The PDK used here is IHP SG13G2 with a modified .lib file: the timing, capacitance and power values were changed, while the .lef, .gds and wire RC files are unchanged. All results below are for the modified .lib, and differ from what the original PDK gives.

==> config.mk <==
export PLATFORM = ihp-sg13g2
export DESIGN_NAME = soh_ctrl_stage_flat
export DESIGN_NICKNAME = d
export VERILOG_FILES = /design/src/rtl/soh_ctrl_stage_pkg.sv /design/src/rtl/soh_ctrl_stage_if.sv /design/src/rtl/soh_ctrl_decode.sv /design/src/rtl/soh_ctrl_stage.sv /design/src/flat_wrapper.sv
export SDC_FILE = /design/constraint.sdc
export NUM_CORES = 1
export LEC_CHECK = 0
export ABC_AREA = 0
export BUFFER_PORTS_ARGS = -buffer_cell sg13g2_buf_2
export CAP_MARGIN = 10
export CORE_ASPECT_RATIO = 0.5
export CORE_MARGIN = 24
export CORE_UTILIZATION = 56
export DETAILED_ROUTE_END_ITERATION = 12
export GPL_ROUTABILITY_DRIVEN = 0
export LIB_FILES = /design/modified/sg13g2_stdcell_typ_1p20V_25C.lib
export PLACE_DENSITY = 0.92
export SLEW_MARGIN = 25
export SYNTH_ARGS = -nofsm -noshare
export SYNTH_HDL_FRONTEND = slang
export SYNTH_HIERARCHICAL = 1
export SYNTH_SLANG_ARGS = --single-unit
export TNS_END_PERCENT = 10
==> constraint.sdc <==
create_clock -name clk -period 1.2 [get_ports clk]
set_input_delay 0.12 -clock clk [delete_from_list [all_inputs] [get_ports clk]]
set_output_delay 0.12 -clock clk [all_outputs]
set_load 0.02 [all_outputs]
==> src/rtl/soh_ctrl_stage_pkg.sv <==
// Shared definitions for the SOH control stage: opcodes, selector codes, field widths, state encoding.
package soh_ctrl_stage_pkg;

    localparam int INST_W = 32;
    localparam int IMM_W  = 21;
    localparam int OP_W   = 6;

    localparam logic [OP_W-1:0] OP_ALU   = 6'h02;
    localparam logic [OP_W-1:0] OP_SUBI  = 6'h25;
    localparam logic [OP_W-1:0] OP_ADDI  = 6'h2D;
    localparam logic [OP_W-1:0] OP_LDO   = 6'h0D;
    localparam logic [OP_W-1:0] OP_LDW   = 6'h12;
    localparam logic [OP_W-1:0] OP_STW   = 6'h1A;
    localparam logic [OP_W-1:0] OP_LDIL  = 6'h08;
    localparam logic [OP_W-1:0] OP_ADDIL = 6'h0A;
    localparam logic [OP_W-1:0] OP_EXTRW = 6'h34;
    localparam logic [OP_W-1:0] OP_DEPW  = 6'h35;

    typedef enum logic [2:0] {
        SEL_RB   = 3'b000,
        SEL_IMM  = 3'b001,
        SEL_MEM  = 3'b010,
        SEL_LONG = 3'b011,
        SEL_EXTL = 3'b100,
        SEL_EXTA = 3'b101,
        SEL_DEP  = 3'b110,
        SEL_DEF  = 3'b111
    } soh_sel_e;

    typedef enum logic [1:0] {
        ST_EMPTY = 2'd0,
        ST_ONE   = 2'd1,
        ST_FULL  = 2'd2
    } stage_state_e;

    function automatic logic [OP_W-1:0] opcode_of(input logic [INST_W-1:0] inst);
        return inst[31:26];
    endfunction

endpackage

==> src/rtl/soh_ctrl_stage_if.sv <==
// Decode-side and EX-side handshake bundle of the SOH control stage.
interface soh_ctrl_stage_if
    import soh_ctrl_stage_pkg::*;
#(
    parameter int DW = 32
);
    logic              in_valid;
    logic              in_ready;
    logic [INST_W-1:0] inst;
    logic [DW-1:0]     rb;
    logic              out_valid;
    logic              out_ready;
    logic [2:0]        soh_s;
    logic [IMM_W-1:0]  soh_i;
    logic [DW-1:0]     soh_rb;
    logic              illegal;

    modport master (
        output in_valid, inst, rb, out_ready,
        input  in_ready, out_valid, soh_s, soh_i, soh_rb, illegal
    );

    modport slave (
        input  in_valid, inst, rb, out_ready,
        output in_ready, out_valid, soh_s, soh_i, soh_rb, illegal
    );
endinterface

==> src/rtl/soh_ctrl_decode.sv <==
// Combinational opcode decode into the SOH selector and an illegal-opcode flag.
module soh_ctrl_decode
    import soh_ctrl_stage_pkg::*;
(
    input  logic [OP_W-1:0] opcode,
    input  logic            ext_arith,
    output soh_sel_e        sel,
    output logic            illegal
);

    always_comb begin
        sel     = SEL_DEF;
        illegal = 1'b0;
        case (opcode)
            OP_ALU:                  sel = SEL_RB;
            OP_SUBI, OP_ADDI:        sel = SEL_IMM;
            OP_LDO, OP_LDW, OP_STW:  sel = SEL_MEM;
            OP_LDIL, OP_ADDIL:       sel = SEL_LONG;
            OP_EXTRW:                sel = ext_arith ? SEL_EXTA : SEL_EXTL;
            OP_DEPW:                 sel = SEL_DEP;
            default:                 illegal = 1'b1;
        endcase
    end

endmodule

==> src/rtl/soh_ctrl_stage.sv <==
// ID->EX stage feeding the SOH: main register M plus skid register K, registered handshakes.
// Define SOH_CTRL_ILLEGAL_TRAP_EN to hold illegal entries in M (sticky illegal, never issued) until flush/reset.
module soh_ctrl_stage
    import soh_ctrl_stage_pkg::*;
#(
    parameter int DW = 32
)
(
    input  logic            clk,
    input  logic            reset,
    input  logic            flush,
    soh_ctrl_stage_if.slave bus
);

`ifdef SOH_CTRL_ILLEGAL_TRAP_EN
    localparam logic TRAP_EN = 1'b1;
`else
    localparam logic TRAP_EN = 1'b0;
`endif

    stage_state_e     state;
    logic             in_ready_q;
    logic             out_valid_q;

    soh_sel_e         m_sel;
    logic [IMM_W-1:0] m_imm;
    logic [DW-1:0]    m_rb;
    logic             m_illegal;

    soh_sel_e         k_sel;
    logic [IMM_W-1:0] k_imm;
    logic [DW-1:0]    k_rb;
    logic             k_illegal;

    soh_sel_e         dec_sel;
    logic             dec_illegal;
    logic             accept;
    logic             consume;
    logic             unused_inst_bits;

    soh_ctrl_decode u_decode (
        .opcode    (opcode_of(bus.inst)),
        .ext_arith (bus.inst[12]),
        .sel       (dec_sel),
        .illegal   (dec_illegal)
    );

    assign accept           = bus.in_valid & in_ready_q;
    assign consume          = out_valid_q & bus.out_ready;
    assign unused_inst_bits = ^bus.inst[25:21];

    // A trapped illegal entry sits in M with out_valid low, so it can never be consumed.
    always_ff @(posedge clk) begin
        if (reset || flush) begin
            state       <= ST_EMPTY;
            in_ready_q  <= 1'b1;
            out_valid_q <= 1'b0;
            m_sel       <= SEL_DEF;
            m_imm       <= '0;
            m_rb        <= '0;
            m_illegal   <= 1'b0;
            k_sel       <= SEL_DEF;
            k_imm       <= '0;
            k_rb        <= '0;
            k_illegal   <= 1'b0;
        end else begin
            case (state)
                ST_EMPTY: begin
                    if (accept) begin
                        state       <= ST_ONE;
                        out_valid_q <= ~(TRAP_EN & dec_illegal);
                        m_sel       <= dec_sel;
                        m_imm       <= bus.inst[IMM_W-1:0];
                        m_rb        <= bus.rb;
                        m_illegal   <= dec_illegal;
                    end
                end
                ST_ONE: begin
                    if (accept && consume) begin
                        out_valid_q <= ~(TRAP_EN & dec_illegal);
                        m_sel       <= dec_sel;
                        m_imm       <= bus.inst[IMM_W-1:0];
                        m_rb        <= bus.rb;
                        m_illegal   <= dec_illegal;
                    end else if (accept) begin
                        state      <= ST_FULL;
                        in_ready_q <= 1'b0;
                        k_sel      <= dec_sel;
                        k_imm      <= bus.inst[IMM_W-1:0];
                        k_rb       <= bus.rb;
                        k_illegal  <= dec_illegal;
                    end else if (consume) begin
                        state       <= ST_EMPTY;
                        out_valid_q <= 1'b0;
                        m_sel       <= SEL_DEF;
                        m_imm       <= '0;
                        m_rb        <= '0;
                        m_illegal   <= 1'b0;
                    end
                end
                ST_FULL: begin
                    if (consume) begin
                        state       <= ST_ONE;
                        in_ready_q  <= 1'b1;
                        out_valid_q <= ~(TRAP_EN & k_illegal);
                        m_sel       <= k_sel;
                        m_imm       <= k_imm;
                        m_rb        <= k_rb;
                        m_illegal   <= k_illegal;
                    end
                end
                default: begin
                    state       <= ST_EMPTY;
                    in_ready_q  <= 1'b1;
                    out_valid_q <= 1'b0;
                end
            endcase
        end
    end

    assign bus.in_ready  = in_ready_q;
    assign bus.out_valid = out_valid_q;
    assign bus.soh_s     = m_sel;
    assign bus.soh_i     = m_imm;
    assign bus.soh_rb    = m_rb;
    assign bus.illegal   = m_illegal;

endmodule

==> src/flat_wrapper.sv <==
// flat-port wrapper written by rule: the top's interface ports become plain ports
module soh_ctrl_stage_flat import soh_ctrl_stage_pkg::*;
#(
    parameter int DW = 32
)
  (clk, reset, flush, bus_in_valid, bus_inst, bus_rb, bus_out_ready, bus_in_ready, bus_out_valid, bus_soh_s, bus_soh_i, bus_soh_rb, bus_illegal);
  soh_ctrl_stage_if #(.DW(DW)) bus_i ();
  input  logic clk;
  input  logic reset;
  input  logic flush;
  input wire logic [$bits(bus_i.in_valid)-1:0] bus_in_valid;
  input wire logic [$bits(bus_i.inst)-1:0] bus_inst;
  input wire logic [$bits(bus_i.rb)-1:0] bus_rb;
  input wire logic [$bits(bus_i.out_ready)-1:0] bus_out_ready;
  output wire logic [$bits(bus_i.in_ready)-1:0] bus_in_ready;
  output wire logic [$bits(bus_i.out_valid)-1:0] bus_out_valid;
  output wire logic [$bits(bus_i.soh_s)-1:0] bus_soh_s;
  output wire logic [$bits(bus_i.soh_i)-1:0] bus_soh_i;
  output wire logic [$bits(bus_i.soh_rb)-1:0] bus_soh_rb;
  output wire logic [$bits(bus_i.illegal)-1:0] bus_illegal;
  assign bus_i.in_valid = bus_in_valid;
  assign bus_i.inst = bus_inst;
  assign bus_i.rb = bus_rb;
  assign bus_i.out_ready = bus_out_ready;
  assign bus_in_ready = bus_i.in_ready;
  assign bus_out_valid = bus_i.out_valid;
  assign bus_soh_s = bus_i.soh_s;
  assign bus_soh_i = bus_i.soh_i;
  assign bus_soh_rb = bus_i.soh_rb;
  assign bus_illegal = bus_i.illegal;
  soh_ctrl_stage #(.DW(DW)) u_core (.clk(clk), .reset(reset), .flush(flush), .bus(bus_i));
endmodule
==> ihp-sg13g2_excerpts/config.mk <==
# From ihp-sg13g2/config.mk (excerpt)
# A value set with ?= is a default, which the design's own settings replace.
export DONT_USE_CELLS += \
sg13g2_lgcp_1 \
sg13g2_sighold \
sg13g2_slgcp_1 \
sg13g2_dfrbp_2
export IO_PLACER_V ?= Metal2
export IO_PLACER_H ?= Metal3
export CORE_MARGIN ?= 17.5
export PLACE_DENSITY ?= 0.65
export MIN_ROUTING_LAYER    ?= Metal2
export MAX_ROUTING_LAYER    ?= Metal5
==> ihp-sg13g2_excerpts/tech.lef <==
# From ihp-sg13g2/lef/sg13g2_tech.lef (excerpt)
LAYER Metal2
  TYPE ROUTING ;
  DIRECTION VERTICAL ;
  PITCH 0.48 ;
  WIDTH 0.20 ;
END Metal2
LAYER Metal3
  TYPE ROUTING ;
  DIRECTION HORIZONTAL ;
  PITCH 0.42 ;
  WIDTH 0.20 ;
END Metal3
LAYER Metal4
  TYPE ROUTING ;
  DIRECTION VERTICAL ;
  PITCH 0.48 ;
  WIDTH 0.20 ;
END Metal4
LAYER Metal5
  TYPE ROUTING ;
  DIRECTION HORIZONTAL ;
  PITCH 0.42 ;
  WIDTH 0.20 ;
END Metal5
# From ihp-sg13g2/lef/sg13g2_stdcell.lef (excerpt)
SITE CoreSite
  CLASS CORE ;
  SIZE 0.48 BY 3.78 ;
END CoreSite
==> ihp-sg13g2_excerpts/setRC.tcl <==
# From ihp-sg13g2/setRC.tcl (excerpt)
# Resistance in kohm and capacitance in pF, per um of wire. Final timing uses extracted values instead.
set_layer_rc -layer Metal2 -resistance 2.53519E-03 -capacitance 1.69121E-04
set_layer_rc -layer Metal3 -resistance 1.54329E-03 -capacitance 1.82832E-04
set_layer_rc -layer Metal4 -resistance 6.31424E-04 -capacitance 1.66454E-04
set_layer_rc -layer Metal5 -resistance 6.84051E-04 -capacitance 8.57431E-05
set_wire_rc -signal -resistance 2.07259E-03 -capacitance 1.73072E-04
set_wire_rc -clock -resistance 2.48603E-03 -capacitance 1.44812E-04
==> ihp-sg13g2_excerpts/modified/cells.lib <==
/* Modified .lib (not the original IHP SG13G2 values) */
/* Excerpt of the modified library that the flow read. Cells: for some kinds of gate, the type with
   the most instances after synthesis (run 1). It also covers part of the worst setup path after
   layout (run 1). Some of that path's arcs have their delay table, with only the index points near
   the path's slews and loads. The other tables are samples, cut to their first index points.
   Everything else is left out. */
/* /design/modified/sg13g2_stdcell_typ_1p20V_25C.lib (modified) */
library (sg13g2_stdcell_typ_1p20V_25C) {
  delay_model : table_lookup;
  capacitive_load_unit (1,pf);
  leakage_power_unit : "1pW";
  time_unit : "1ns";
  voltage_unit : "1V";
  input_threshold_pct_fall : 50;
  input_threshold_pct_rise : 50;
  nom_voltage : 1.2;
  output_threshold_pct_fall : 50;
  output_threshold_pct_rise : 50;
  slew_lower_threshold_pct_fall : 20;
  slew_lower_threshold_pct_rise : 20;
  slew_upper_threshold_pct_fall : 80;
  slew_upper_threshold_pct_rise : 80;
  power_lut_template (POWER_7x7ds1) {
    variable_1 : input_transition_time;
    variable_2 : total_output_net_capacitance;
  }
  lu_table_template (TIMING_DELAY_7x7ds1) {
    variable_1 : input_net_transition;
    variable_2 : total_output_net_capacitance;
  }
  power_lut_template (passive_POWER_7x1ds1) {
    variable_1 : input_transition_time;
  }
  cell (sg13g2_a21oi_1) {
    area : 9.072;
    cell_leakage_power : 168.281;
    pin (Y) {
      direction : "output";
      function : "!((A1*A2)+B1)";
      max_capacitance : 0.3;
      timing () {
        related_pin : "A1";
        timing_sense : negative_unate;
        timing_type : combinational;
        cell_rise (TIMING_DELAY_7x7ds1) {
          index_1 ("0.0186, 0.0966, 0.174");
          index_2 ("0.001, 0.0234");
          values ( \
            "0.0464411, 0.176916", \
            "0.0719213, 0.20905", \
            "0.0858692, 0.236067" \
          );
        }
      }
      internal_power () {
        related_pin : "B1";
        rise_power (POWER_7x7ds1) {
          index_1 ("0.0186, 0.0966");
          index_2 ("0.001, 0.0234");
          values ( \
            "0.00165358, 0.00198351", \
            "0.00160976, 0.00180001" \
          );
        }
      }
    }
    pin (A1) {
      direction : "input";
      capacitance : 0.00373726;
    }
    pin (A2) {
      direction : "input";
      capacitance : 0.00378137;
    }
    pin (B1) {
      direction : "input";
      capacitance : 0.00356908;
    }
  }
  cell (sg13g2_and2_1) {
    area : 9.072;
    cell_leakage_power : 229.809;
    pin (X) {
      direction : "output";
      function : "(A*B)";
      max_capacitance : 0.3;
      timing () {
        related_pin : "B";
        timing_sense : positive_unate;
        timing_type : combinational;
        cell_fall (TIMING_DELAY_7x7ds1) {
          index_1 ("0.0186, 0.0966, 0.174");
          index_2 ("0.001, 0.0234, 0.039, 0.0648");
          values ( \
            "0.0583726, 0.112067, 0.145367, 0.200171", \
            "0.0924976, 0.147266, 0.180703, 0.235456", \
            "0.114819, 0.170868, 0.204419, 0.259267" \
          );
        }
      }
    }
    pin (A) {
      direction : "input";
      capacitance : 0.00277139;
    }
    pin (B) {
      direction : "input";
      capacitance : 0.00276437;
    }
  }
  cell (sg13g2_buf_1) {
    area : 7.2576;
    cell_leakage_power : 157.753;
    pin (X) {
      direction : "output";
      function : "A";
      max_capacitance : 0.3;
    }
    pin (A) {
      direction : "input";
      capacitance : 0.0024671;
    }
  }
  cell (sg13g2_buf_4) {
    area : 14.5152;
    pin (X) {
      direction : "output";
      function : "A";
      max_capacitance : 1.2;
      timing () {
        related_pin : "A";
        timing_sense : positive_unate;
        timing_type : combinational;
        cell_rise (TIMING_DELAY_7x7ds1) {
          index_1 ("0.0966, 0.174, 0.3294");
          index_2 ("0.001, 0.0936");
          values ( \
            "0.117064, 0.196928", \
            "0.147752, 0.230187", \
            "0.193457, 0.281473" \
          );
        }
      }
    }
    pin (A) {
      direction : "input";
      capacitance : 0.00403534;
    }
  }
  cell (sg13g2_dfrbpq_1) {
    area : 48.9888;
    cell_leakage_power : 689.197;
    pin (Q) {
      direction : "output";
      function : "IQ";
      max_capacitance : 0.3;
      timing () {
        related_pin : "CLK";
        timing_sense : non_unate;
        timing_type : rising_edge;
        cell_rise (TIMING_DELAY_7x7ds1) {
          index_1 ("0.0186, 0.0966, 0.174");
          index_2 ("0.001, 0.0234, 0.039");
          values ( \
            "0.151623, 0.214909, 0.256926", \
            "0.188067, 0.251911, 0.29404", \
            "0.212965, 0.276693, 0.318811" \
          );
        }
      }
    }
    pin (CLK) {
      direction : "input";
      capacitance : 0.00326822;
      internal_power () {
        rise_power (passive_POWER_7x1ds1) {
          index_1 ("0.0186, 0.0966, 0.174");
          values ( \
            "0.0108259, 0.0104473, 0.0104732" \
          );
        }
      }
    }
    pin (D) {
      direction : "input";
      capacitance : 0.00167515;
    }
    pin (RESET_B) {
      direction : "input";
      capacitance : 0.00600226;
    }
    ff (IQ,IQN) {
      clear : "RESET_B'";
      clocked_on : "CLK";
      next_state : "D";
    }
  }
  cell (sg13g2_dlygate4sd3_1) {
    area : 16.3296;
    pin (X) {
      direction : "output";
      function : "A";
      max_capacitance : 0.3;
      timing () {
        related_pin : "A";
        timing_sense : positive_unate;
        timing_type : combinational;
        cell_fall (TIMING_DELAY_7x7ds1) {
          index_1 ("0.0186, 0.0966");
          index_2 ("0.001, 0.0234");
          values ( \
            "0.373287, 0.454534", \
            "0.418158, 0.49938" \
          );
        }
      }
    }
    pin (A) {
      direction : "input";
      capacitance : 0.00163691;
    }
  }
  cell (sg13g2_inv_1) {
    area : 5.4432;
    cell_leakage_power : 76.2339;
    pin (Y) {
      direction : "output";
      function : "!(A)";
      max_capacitance : 0.3;
      timing () {
        related_pin : "A";
        timing_sense : negative_unate;
        timing_type : combinational;
        cell_rise (TIMING_DELAY_7x7ds1) {
          index_1 ("0.0186, 0.0966, 0.174");
          index_2 ("0.001, 0.0234, 0.039");
          values ( \
            "0.0143953, 0.0594278, 0.0896959", \
            "0.0278834, 0.0891653, 0.120639", \
            "0.0346215, 0.112721, 0.147866" \
          );
        }
      }
    }
    pin (A) {
      direction : "input";
      capacitance : 0.00243733;
    }
  }
  cell (sg13g2_nand2_1) {
    area : 7.2576;
    cell_leakage_power : 119.431;
    pin (Y) {
      direction : "output";
      function : "!(A*B)";
      max_capacitance : 0.3;
      timing () {
        related_pin : "B";
        timing_sense : negative_unate;
        timing_type : combinational;
        cell_fall (TIMING_DELAY_7x7ds1) {
          index_1 ("0.0966, 0.174, 0.3294");
          index_2 ("0.001, 0.0234");
          values ( \
            "0.0393983, 0.10894", \
            "0.048821, 0.129597", \
            "0.0609398, 0.163407" \
          );
        }
      }
      internal_power () {
        related_pin : "B";
        rise_power (POWER_7x7ds1) {
          index_1 ("0.0186, 0.0966");
          index_2 ("0.001, 0.0234");
          values ( \
            "0.00168797, 0.00181564", \
            "0.00155596, 0.00169785" \
          );
        }
      }
    }
    pin (A) {
      direction : "input";
      capacitance : 0.00236646;
    }
    pin (B) {
      direction : "input";
      capacitance : 0.00244206;
    }
  }
  cell (sg13g2_nor2b_1) {
    area : 9.072;
    cell_leakage_power : 161.52;
    pin (Y) {
      direction : "output";
      function : "!(A+!B_N)";
      max_capacitance : 0.3;
    }
    pin (A) {
      direction : "input";
      capacitance : 0.00245572;
    }
    pin (B_N) {
      direction : "input";
      capacitance : 0.00190338;
    }
  }
  cell (sg13g2_nor4_2) {
    area : 21.7728;
    pin (Y) {
      direction : "output";
      function : "!(A+B+C+D)";
      max_capacitance : 0.6;
      timing () {
        related_pin : "D";
        timing_sense : negative_unate;
        timing_type : combinational;
        cell_rise (TIMING_DELAY_7x7ds1) {
          index_1 ("0.0186, 0.0966");
          index_2 ("0.001, 0.0468");
          values ( \
            "0.056662, 0.309322", \
            "0.0787489, 0.332633" \
          );
        }
      }
    }
    pin (A) {
      direction : "input";
      capacitance : 0.00483746;
    }
    pin (B) {
      direction : "input";
      capacitance : 0.00480241;
    }
    pin (C) {
      direction : "input";
      capacitance : 0.00476453;
    }
    pin (D) {
      direction : "input";
      capacitance : 0.00464853;
    }
  }
  cell (sg13g2_o21ai_1) {
    area : 9.072;
    cell_leakage_power : 146.902;
    pin (Y) {
      direction : "output";
      function : "!((A1+A2)*B1)";
      max_capacitance : 0.3;
      timing () {
        related_pin : "A1";
        timing_sense : negative_unate;
        timing_type : combinational;
        cell_rise (TIMING_DELAY_7x7ds1) {
          index_1 ("0.0186, 0.0966");
          index_2 ("0.001, 0.0234, 0.039");
          values ( \
            "0.0541416, 0.181138, 0.268097", \
            "0.0772321, 0.207386, 0.294574" \
          );
        }
      }
    }
    pin (A1) {
      direction : "input";
      capacitance : 0.00367499;
    }
    pin (A2) {
      direction : "input";
      capacitance : 0.00364125;
    }
    pin (B1) {
      direction : "input";
      capacitance : 0.0034985;
    }
  }
  cell (sg13g2_or2_1) {
    area : 9.072;
    cell_leakage_power : 156.257;
    pin (X) {
      direction : "output";
      function : "(A+B)";
      max_capacitance : 0.3;
      timing () {
        related_pin : "A";
        timing_sense : positive_unate;
        timing_type : combinational;
        cell_rise (TIMING_DELAY_7x7ds1) {
          index_1 ("0.0186, 0.0966, 0.174");
          index_2 ("0.001, 0.0234, 0.039");
          values ( \
            "0.0535484, 0.116224, 0.157485", \
            "0.0888539, 0.152027, 0.193338", \
            "0.111622, 0.175621, 0.216894" \
          );
        }
      }
    }
    pin (A) {
      direction : "input";
      capacitance : 0.00246875;
    }
    pin (B) {
      direction : "input";
      capacitance : 0.00229712;
    }
  }
  cell (sg13g2_tiehi) {
    area : 7.2576;
    cell_leakage_power : 90.0025;
    pin (L_HI) {
      direction : "output";
      function : "1";
    }
  }
  cell (sg13g2_xnor2_1) {
    area : 14.5152;
    cell_leakage_power : 270.726;
    pin (Y) {
      direction : "output";
      function : "!(A^B)";
      max_capacitance : 0.3;
      timing () {
        related_pin : "A";
        timing_sense : non_unate;
        timing_type : combinational;
        cell_rise (TIMING_DELAY_7x7ds1) {
          index_1 ("0.0186, 0.0966, 0.174");
          index_2 ("0.001, 0.0234");
          values ( \
            "0.0538521, 0.184551", \
            "0.0811184, 0.216397", \
            "0.0980567, 0.243903" \
          );
        }
      }
    }
    pin (A) {
      direction : "input";
      capacitance : 0.00550935;
    }
    pin (B) {
      direction : "input";
      capacitance : 0.00498654;
    }
  }
}
(results with the modified .lib)
# Word level (Yosys, flattened, before mapping)
# Index checks and enable logic that the tools add are counted.
# W data, S select, Z words.
op_classes:
  eq_ne: 19
  n_mux: 40
  n_bitwise: 4
  reduce_logical: 13
ops:
  columns: ["op", "count"]
  rows:
  - ["$mux W32", 5]
  - ["$mux W21", 5]
  - ["$pmux W32 S3", 1]
  - ["$pmux W21 S3", 1]
  - ["$eq A6 B6 Y1 const B", 4]
  - ["$eq A6 B4 Y1 const B", 3]
  - ["$pmux W3 S6", 1]
  - ["$mux W3", 5]
  - ["$eq A6 B5 Y1 const B", 2]
  - ["$mux W1", 12]
  - ["$reduce_and A4 Y1", 3]
  - ["$mux W2", 5]
  - ["$reduce_or A10 Y1", 1]
  - ["$pmux W1 S3", 3]
  - ["$pmux W3 S3", 1]
  - ["$eq A6 B2 Y1 const B", 1]
  - ["$ne A2 B1 Y1 const B", 3]
  - ["$ne A3 B1 Y1 const B", 2]
  - ["$pmux W2 S3", 1]
  - ["$reduce_and A5 Y1", 1]
  - ["$reduce_or A2 Y1", 2]
  - ["$ne A3 B3 Y1 const B", 1]
  - ["$reduce_and A3 Y1", 1]
  - ["$reduce_bool A3 Y1", 1]
  - ["other kinds (9)", 11]
word_totals:
  ff_bits: 118
  input_bits: 69

# Logic depth before layout (Yosys ltp)
# Gate-level depths: netlist (run 1).
depth:
  depth_word: 5
  depth_mapped: 8

# Hierarchy
# Netlist (run 1), hierarchy kept.
modules_own_cells:
  columns: ["mod", "n_inst", "cells_per_inst", "area_each_um2", "seq_area_each_um2"]
  rows:
  - ["soh_ctrl_stage", 1, 620, 10755.5, 5780.7]
  - ["soh_ctrl_decode", 1, 25, 235.8, 0.0]

# Worst setup path before layout (run 1)
# Ideal clock, no wire load.
synth_path:
  kind: "reg-to-reg"
  start: "register u_core.out_valid_q (netlist: u_core/bus.out_valid)"
  end: "register u_core.m_sel[0] (netlist: u_core/bus.soh_s[0])"
  setup_ns: 0.121
  arrival_ns: 0.914
  required_ns: 1.079
  slack_ns: 0.165
  path_stages_with_launch: 9
  path_buffers: 4
  period_less_slack_ns: 1.035
  path_cell_list: "dfrbpq_1 > and2_1 > buf_2 > nand2b_1 > buf_2 > buf_8 > buf_8 > a221oi_1 > o21ai_1"
synth_between:
  elab_chain_cells: 4
  elab_cells_between_ends: 8
  cone_classes: "3 x eq/ne; 2 x mux; 1 x bitwise; 2 x reduce/logical"
synth_rtl:
  columns: ["item", "line", "text"]
  rows:
  - ["from (decl)", "soh_ctrl_stage.sv:23", "logic out_valid_q;"]
  - ["from (signal assigned)", "soh_ctrl_stage.sv:71", "out_valid_q <= ~(TRAP_EN & dec_illegal);"]
  - ["from (signal assigned)", "soh_ctrl_stage.sv:80", "out_valid_q <= ~(TRAP_EN & dec_illegal);"]
  - ["from (signal assigned)", "soh_ctrl_stage.sv:105", "out_valid_q <= ~(TRAP_EN & k_illegal);"]
  - ["$and A1 B1 Y1 (*)", "soh_ctrl_stage.sv:49", "assign consume = out_valid_q & bus.out_ready;"]
  - ["$logic_and A1 B1 Y1", "soh_ctrl_stage.sv:79", "if (accept && consume) begin"]
  - ["$ne A3 B3 Y1 (no line) (tied with other cells)", null, null]
  - ["$reduce_and A5 Y1 (no line) or $pmux W3 S3 (tied branches)", null, null]
  - ["to (signal assigned)", "soh_ctrl_stage.sv:72", "m_sel <= dec_sel;"]
  - ["to (signal assigned)", "soh_ctrl_stage.sv:81", "m_sel <= dec_sel;"]
  - ["to (signal assigned)", "soh_ctrl_stage.sv:106", "m_sel <= k_sel;"]
  - ["to (decl)", "soh_ctrl_stage.sv:25", "soh_sel_e m_sel;"]
# Every way passes the cells marked *; elsewhere a longest branch is shown, timed or not.
# A chain may end at the register's enable or synchronous reset.

# Worst setup path after layout (run 1)
layout_path:
  start: "input port bus_out_ready"
  end: "register u_core.k_imm[10]"
layout_between:
  elab_chain_cells: 4
layout_rtl:
  columns: ["item", "line", "text"]
  rows:
  - ["from (decl)", "flat_wrapper.sv:14", "input wire logic [$bits(bus_i.out_ready)-1:0] bus_out_ready;"]
  - ["$and A1 B1 Y1", "soh_ctrl_stage.sv:49", null]
  - ["$logic_and A1 B1 Y1", "soh_ctrl_stage.sv:79", null]
  - ["$not A1 Y1 (no line)", null, null]
  - ["$reduce_and A3 Y1 (no line)", null, null]
  - ["to (signal assigned)", "soh_ctrl_stage.sv:89", "k_imm <= bus.inst[IMM_W-1:0];"]
  - ["to (decl)", "soh_ctrl_stage.sv:31", "logic [IMM_W-1:0] k_imm;"]
# Every way passes these cells.

# Use of the excerpt's cells after synthesis (run 1)
synth_cells_by_type:
  columns: ["lib_cell", "count", "total_area_um2"]
  rows:
  - ["nand2_1", 176, 1277.3]
  - ["dfrbpq_1", 118, 5780.7]
  - ["a21oi_1", 59, 535.2]
  - ["inv_1", 56, 304.8]
  - ["buf_1", 18, 130.6]
  - ["buf_4", 8, 116.1]
  - ["nor2b_1", 6, 54.4]
  - ["o21ai_1", 6, 54.4]
  - ["or2_1", 5, 45.4]
  - ["and2_1", 4, 36.3]
  - ["nor4_2", 1, 21.8]
  - ["xnor2_1", 1, 14.5]
  - ["tiehi", 1, 7.3]
  - ["other types (17)", 186, 2612.4]
  - ["total", 645, 10991.3]

# Worst setup path after layout (run 1), arc by arc
# With extracted wires. A load is pins plus wire; the timer also models wire resistance, so a delay can differ from the table's value at that load.
layout_launch:
  kind: "input-to-reg"
  port_arrival_ns: 0.1200
layout_path_arcs:
  columns: ["lib_cell", "pins", "edges", "wire_delay_in_ns", "input_slew_ns", "load_cap_pF", "arc_delay_ns", "t_out_ns"]
  rows:
  - ["dlygate4sd3_1", "A->X", "fall->fall", 0.0002, 0.0003, 0.0123, 0.4036, 0.5238]
  - ["buf_2", "A->X", "fall->fall", 0.0003, 0.0675, 0.0172, 0.1100, 0.6340]
  - ["and2_1", "B->X", "fall->fall", 0.0001, 0.0408, 0.0274, 0.1303, 0.7645]
  - ["nor4_2", "D->Y", "fall->rise", 0.0003, 0.0866, 0.0283, 0.2268, 0.9916]
  - ["buf_4", "A->X", "rise->rise", 0.0006, 0.2614, 0.0529, 0.2207, 1.2129]
  - ["buf_2", "A->X", "rise->rise", 0.0009, 0.0776, 0.0513, 0.1679, 1.3816]
  - ["nand2_1", "B->Y", "rise->fall", 0.0007, 0.1158, 0.0061, 0.0581, 1.4404]
  - ["a21oi_1", "A1->Y", "fall->rise", 0.0001, 0.0362, 0.0166, 0.1442, 1.5847]
layout_capture:
  arrival_ns: 1.5851
  required_ns: 1.4493
  slack_ns: -0.1358

(results with the modified .lib)
==> results of run 1 <==
==> worst max path at each step <==
stage / start / to / slack (ns) / cells past startpoint
final: bus_out_ready / u_core/k_imm[10]$_SDFFE_PP0P_ / -0.14 / 8
after global routing: u_core/bus.out_valid$_SDFFE_PP0P_ / u_core/bus.soh_i[10]$_SDFFE_PP0P_ / -0.27 / 6
after CTS: u_core/bus.in_ready$_SDFFE_PP1P_ / u_core/bus.soh_i[7]$_SDFFE_PP0P_ / 0.005 / 6
after detailed placement: u_core/state[0]$_SDFFE_PP0P_ / u_core/bus.soh_rb[0]$_SDFFE_PP0P_ / -0.09 / 7
after global placement: u_core/bus.out_valid$_SDFFE_PP0P_ / u_core/bus.soh_i[6]$_SDFFE_PP0P_ / 0.04 / 6
after floorplan: u_core/bus.out_valid$_SDFFE_PP0P_ / u_core/bus.soh_s[0]$_SDFFE_PP1P_ / 0.16 / 8
==> layer usage <==
layer,GRT usage (%),routed length (um),vias up
Metal5,0.01889,183,-
Metal2,31.79,17310,3449
Metal4,2.541,6510,36
Metal1,-,-,3059
Metal3,15.06,13800,870
==> report_power, final <==
group	internal [mW]	total, mW	switching (mW)
sequential	5.32	5.37	0.0473
clock	4.16	6.08	1.92
combinational	0.404	1.01	0.603
==> state kept, by name, summed over array words and instances (netlist names) <==
name	count
u_core/bus.soh_rb	32
u_core/k_rb	32
u_core/bus.soh_i	21
u_core/k_imm	21
u_core/bus.soh_s	3
u_core/k_sel	3
u_core/state	2
u_core/bus.illegal	1
u_core/bus.in_ready	1
u_core/bus.out_valid	1
u_core/k_illegal	1
==> synthesized netlist by cell type (all sizes together) <==
library cell | count | area share (%)
and2 | 4 | 0.33
xnor2 | 1 | 0.13
a21o | 2 | 0.23
nand2 | 176 | 12
nand3 | 6 | 0.50
nand4 | 1 | 0.099
a221oi | 58 | 7.7
tiehi | 1 | 0.066
nor2b | 7 | 0.61
o21ai | 6 | 0.50
nor2 | 8 | 0.63
nor4 | 2 | 0.30
a21oi | 59 | 4.9
or2 | 6 | 0.51
nand3b | 1 | 0.12
buf | 62 | 9.6
nand2b | 9 | 0.74
or4 | 1 | 0.13
inv | 56 | 2.8
dfrbpq | 118 | 53
nor3 | 4 | 0.33
a22oi | 57 | 5.6
==> area by class of cell <==
cell class	count	area, sq um
Inverter	56	304.8
Clock buffer	59	1595
Multi-Input combinational cell	408	3874
Tie cell	118	856.4
Sequential cell	118	5788
Fill cell	550	2731
Timing Repair Buffer	308	3540
==> timing repair <==
| action | CTS | global route |
|---|---|---|
| hold buffers | 57 | 0 |
| resized for setup | 15 | 49 |
| endpoints found under the setup margin | 35 | 75 |
| endpoints found under the hold margin | 115 | 0 |
| setup buffers | 6 | 23 |
| pin swaps | 5 | 23 |
==> metrics by stage <==
step | TNS, ns | total power [mW] | utilization, %
after CTS | 0 | 12.14 | 82.78
after global placement | 0 | 6.077 | 68.72
final | -1.815 | 12.45 | 85.39
after floorplan | 0 | 5.899 | -
after detailed placement | -0.4057 | 6.106 | 68.76
after global routing | -4.872 | 12.71 | 85.39
==> kinds of logic after synthesis <==
family | Yosys count
buffers and inverters | 118
XOR/XNOR | 1
AND/OR/NAND/NOR | 225
AO/OA/AOI/OAI | 182
flip-flops | 118
other | 1
==> worst max-delay path: cells and delay by family <==
family / cells / cell delay [ns]
simple gates: 3 / 0.42
compound gates: 1 / 0.14
buf+inv: 4 / 0.90
==> flow_summary.ini, run 1 <==
[yosys]
syn_area_per_cell_sq_um = 17.04
synth_xor_area_share_pct = 0.1321
yosys.area_share.simple_pct = 15.91
synth-seq-cells = 118
synth_comb_area_leader = compound AO/OA/AOI/OAI gates
synth_compound_area_share_pct = 18.88
synthesis.area_sq_mm = 0.01099
seq_area_frac_synth_pct = 52.59
yosys_warnings = 5
synth_cell_type_count = 30
syn_inst = 645
synth_mux_area_share_pct = 0

[timing]
worstMarginPinSlew_ns = 0.3343
setup_violations = 44
setup_ws_ns = -0.1358
post-route-period-util_pct = 111.3
rsz0062_at_grt = true
drv_fanout = 1
skew_ns = 0.007593
hold_ws_ns = 0.03578
drv_slew = 0
fmax_mhz = 748.6
hold_viol = 0
period_needed_ns = 1.336
max_slew_margin_pct = 86.67

[die]
core.rowCount = 25
die_x_um = 246.1
ios = 128
die_h_um = 147.1
dieArea_sq_mm = 0.03620
start_util_pct = 58.83
num_tap_cells = 0
core_area_sq_mm = 0.01869

[global_route]
grt_pass1_wl_um = 49190
grt_pass1_vias = 6572
grt_max_degree = 17
grt_use_total_pct = 11.77
grt_overflow = 0
antenna_found_initial = 0

[cts]
cts.path.max_buffers = 3
cts_tree = done
cts_sinks = 118
cts_buffers = 49
path_clk_slew_ns = 0.03
clock_latency_ns = 0.41
cts_htree_levels = 5
cts_root_buffer = buf_8

[drt]
first_pass_iters = 6
drt_iter0_markers = 1327
ant_nets = 0
routed_wirelength_um = 37800
post_drt_wl_per_cell_um = 35.43
vias = 7414
via_per_inst = 6.948
drc = 0

[final_layout]
final_cell_mix = nand2_1 (174), buf_2 (154), tiehi (118)
layout-drive-gt1-share_pct = 24.09
final_cell_area_sq_mm = 0.01596
fin_cells = 1067
final_net_count = 1128
antenna_cells = 0
final_common_cell = nand2_1
syn2layout_area_growth_pct = 45.16

[critical_path]
path_max_fanout = 8
cp_data_arrival_time_ns = 1.59
end_kind = flip-flop
ff2ff_setup_slack_ns = -0.11
r2r-start = u_core/state[1]$_SDFFE_PP0P_
crit_type = in2reg
critical_path.startpoint_type = input pin
slowest_delay_ns = 0.40
r2r_end = u_core/k_imm[10]$_SDFFE_PP0P_
cp_data_required_time_ns = 1.45
cp_cell_sequence = dlygate4sd3_1 -> buf_2 -> and2_1 -> nor4_2 -> buf_4 -> buf_2 -> nand2_1 -> a21oi_1
r2r_cells = 6
worst_path_most_repeated_cell = buf_2
critPathSlowestCell = dlygate4sd3_1

[run]
drv_cap = 0

[placement]
dp_hpwl_um = 18850
port_buffers = 122
place_inst = 924
place_area_sq_mm = 0.01285
dp_slack_ns = -0.08807

[status]
violations = max-fanout violations, negative setup slack
status = finished, violations left

[min_path]
hp-start = bus_inst[31]
min_to = u_core/k_sel[1]$_SDFFE_PP1P_
min-delay-path-class = in2reg
hold_depth = 4

[power]
power_density_mw_per_mm2 = 780.4
ir_drop_v = 0.03094
power.leakage_nw = 494.8
Note: power is estimated with default switching activity, not from simulation.
==> run 2: changes to the inputs <==
--- a/config.mk
+++ b/config.mk
@@ -5,19 +5,19 @@
 export SDC_FILE = /design/constraint.sdc
 export NUM_CORES = 1
 export LEC_CHECK = 0
-export ABC_AREA = 0
+export ABC_AREA = 1
 export BUFFER_PORTS_ARGS = -buffer_cell sg13g2_buf_2
 export CAP_MARGIN = 10
 export CORE_ASPECT_RATIO = 0.5
 export CORE_MARGIN = 24
-export CORE_UTILIZATION = 56
+export CORE_UTILIZATION = 40
 export DETAILED_ROUTE_END_ITERATION = 12
 export GPL_ROUTABILITY_DRIVEN = 0
 export LIB_FILES = /design/modified/sg13g2_stdcell_typ_1p20V_25C.lib
-export PLACE_DENSITY = 0.92
+export PLACE_DENSITY = 0.71
 export SLEW_MARGIN = 25
 export SYNTH_ARGS = -nofsm -noshare
 export SYNTH_HDL_FRONTEND = slang
 export SYNTH_HIERARCHICAL = 1
 export SYNTH_SLANG_ARGS = --single-unit
-export TNS_END_PERCENT = 10
+export TNS_END_PERCENT = 100
(results with the modified .lib)
==> flow_summary.ini, run 2 <==
[drt]
first_pass_iters = 4
wl_metal4_um = 594
metal2_length_um = 15740
drc = 0
post_drt_wl_per_cell_um = 19.42
vias = 6450
drt_iter0_markers = 315
routed_wirelength_um = 25720
wl_metal3_um = 9382
ant_nets = 0
via_per_inst = 4.872

[min_path]
hold_depth = 6
min-delay-path-class = in2reg

[timing]
setup_violations = 0
period_needed_ns = 1.052
post-route-period-util_pct = 87.63
max_slew_margin_pct = 92.36
fin_setup_tns_ns = 0
skew_ns = 0.006557
fmax_mhz = 951.0
hold_viol = 0
drv_slew = 0
worstMarginPinSlew_ns = 0.1916
drv_fanout = 1
rsz0062_at_grt = false

[global_route]
grt_overflow = 0
antenna_found_initial = 0
grt_use_total_pct = 6.838
grt_max_degree = 17
grt_pass1_wl_um = 42200
grt_pass1_vias = 6677

[yosys]
synth_xor_area_share_pct = 0
yosys.area_share.simple_pct = 40.70
synth_commonest_cells = nand2_1 (250), inv_1 (129), nand3_1 (129), dfrbpq_1 (118), nor2_1 (112)
syn_inst = 932
yosys_warnings = 5
synth_comb_area_leader = simple AND/OR/NAND/NOR gates
seq_area_frac_synth_pct = 47.12
synthesis.area_sq_mm = 0.01227
synth_mux_area_share_pct = 0
synth_cell_type_count = 21
synth.area.top_cells = dfrbpq_1 (47%), nand2_1 (15%), nand3_1 (9.5%), nand2b_1 (8.1%), nor2_1 (6.6%)
post-synth-top-count-cell = nand2_1
synth-seq-cells = 118
synth_top_area_share_pct = 47.12
yosys.area.top_type = dfrbpq_1
synth_compound_area_share_pct = 0.2514
syn_area_per_cell_sq_um = 13.16
synth_flop_cell = dfrbpq_1

[critical_path]
cp_cell_sequence = nand2b_1 -> inv_1 -> nand3_1 -> buf_2 -> buf_1 -> buf_1 -> nand2b_1 -> nand3_1 -> inv_1
cp_data_arrival_time_ns = 1.34
end_kind = flip-flop
cp_data_required_time_ns = 1.48
critPathSlowestCell = dfrbpq_1
crit_type = reg2reg
slowest_delay_ns = 0.20
r2r_cells = 9
path_max_fanout = 8
critical_path.startpoint_type = flip-flop

[power]
power_frac_comb_pct = 8.1
p_clk_share_pct = 47.7
ir_drop_v = 0.01837
power.leakage_nw = 1402
pwr-share-seq_pct = 44.2
p_sw_mw = 2.277
power_switching_share_pct = 18.60
power_density_mw_per_mm2 = 727.1
p_int_mw = 9.966

[cts]
path_clk_slew_ns = 0.03
cts_setup_buffers = 0
cts.path.max_buffers = 3
cts_htree_levels = 5
clock_latency_ns = 0.40
cts_sinks = 118
cts_root_buffer = buf_8
cts_tree = done
cts_buffers = 49

[die]
core.rowCount = 32
die_x_um = 295.7
dieArea_sq_mm = 0.05080
start_util_pct = 41.03
num_tap_cells = 0
ios = 128
die_h_um = 171.8
core_area_sq_mm = 0.02990

[final_layout]
syn2layout_area_growth_pct = 37.29
antenna_cells = 0
layout-drive-gt1-share_pct = 16.92
final_net_count = 1385
final_core_util_pct = 56.32
final_common_cell = nand2_1
final_cell_mix = nand2_1 (249), buf_2 (149), inv_1 (129), nand3_1 (129), tiehi (118)

[placement]
dp_hpwl_um = 19840
port_buffers = 122

[status]
violations = max-fanout violations
status = finished, violations left

[run]
drv_cap = 0
## run 2: cells by family (layout without fill, tap and decap cells)
family	after synthesis	after routing
AND/OR/NAND/NOR	619	619
flip-flops	118	118
other	1	118
buffers and inverters	191	466
AO/OA/AOI/OAI	3	3
## run 2: per-stage QoR
stage | cells | setup WS (ns) | hold WS (ns) | cell area, sq um | power, mW
5_1_grt | 1324 | 0.02564 | 0.02523 | 16840 | 12.67
3_5_place_dp | 1209 | 0.05367 | 0.2626 | 14320 | 6.311
2_1_floorplan | 1049 | 0.2542 | 0.2281 | 13120 | 6.042
4_1_cts | 1324 | 0.03867 | 0.006473 | 16830 | 12.30
3_3_place_gp | 1207 | 0.1146 | 0.2645 | 14300 | 6.287
6_report | 1324 | 0.1485 | 0.01654 | 16840 | 12.24
## run 2: routing by layer
layer | part of all wire [%] | GRT usage [%] | up-vias
Metal1 | - | - | 3553
Metal2 | 61 | 19.19 | 2763
Metal3 | 36 | 9.310 | 134
Metal4 | 2.3 | 0.1393 | 0
Metal5 | 0 | 0 | -
## run 2: worst max-delay path, delay by kind of cell, from the launching register on
kind                   cells  cell delay (ns)
buffers and inverters      5             0.51
flip-flops                 1             0.20
AND/OR/NAND/NOR            4             0.24
## run 2: path summary, 6_finish.rpt
kind,start,to,slack (ns)
max,u_core/state[1]$_SDFFE_PP0P_,u_core/k_rb[16]$_SDFFE_PP0P_,0.15
min,bus_inst[27],u_core/k_sel[2]$_SDFFE_PP1P_,0.02
max reg2reg,u_core/state[1]$_SDFFE_PP0P_,u_core/k_rb[16]$_SDFFE_PP0P_,0.15
min reg2reg,u_core/k_sel[1]$_SDFFE_PP1P_,u_core/k_sel[1]$_SDFFE_PP1P_,0.27
## run 2: cell type report
class                   instances  area, sq um
tie cells                     118        856.4
inverters                     132        727.6
clock buffers                  59         1595
multi-input cells             622         5028
fillers                      1689        13060
flip-flops and latches        118         5782
repair buffers                275         2852
## run 2: repair_timing
| action | 4_1_cts | 5_1_grt |
|---|---|---|
| resized for setup | 0 | 6 |
| endpoints found under the hold margin | 108 | 0 |
| setup endpoints to repair | 0 | 36 |
| hold buffers | 56 | 0 |
## run 2: power groups by stage
stage          clock (mW)  combinational, mW  sequential [mW]
2_1_floorplan           0              0.541             5.50
3_3_place_gp            0              0.841             5.45
3_5_place_dp            0              0.859             5.45
4_1_cts              5.90              0.988             5.41
5_1_grt              6.13               1.12             5.42
6_report             5.84              0.992             5.41
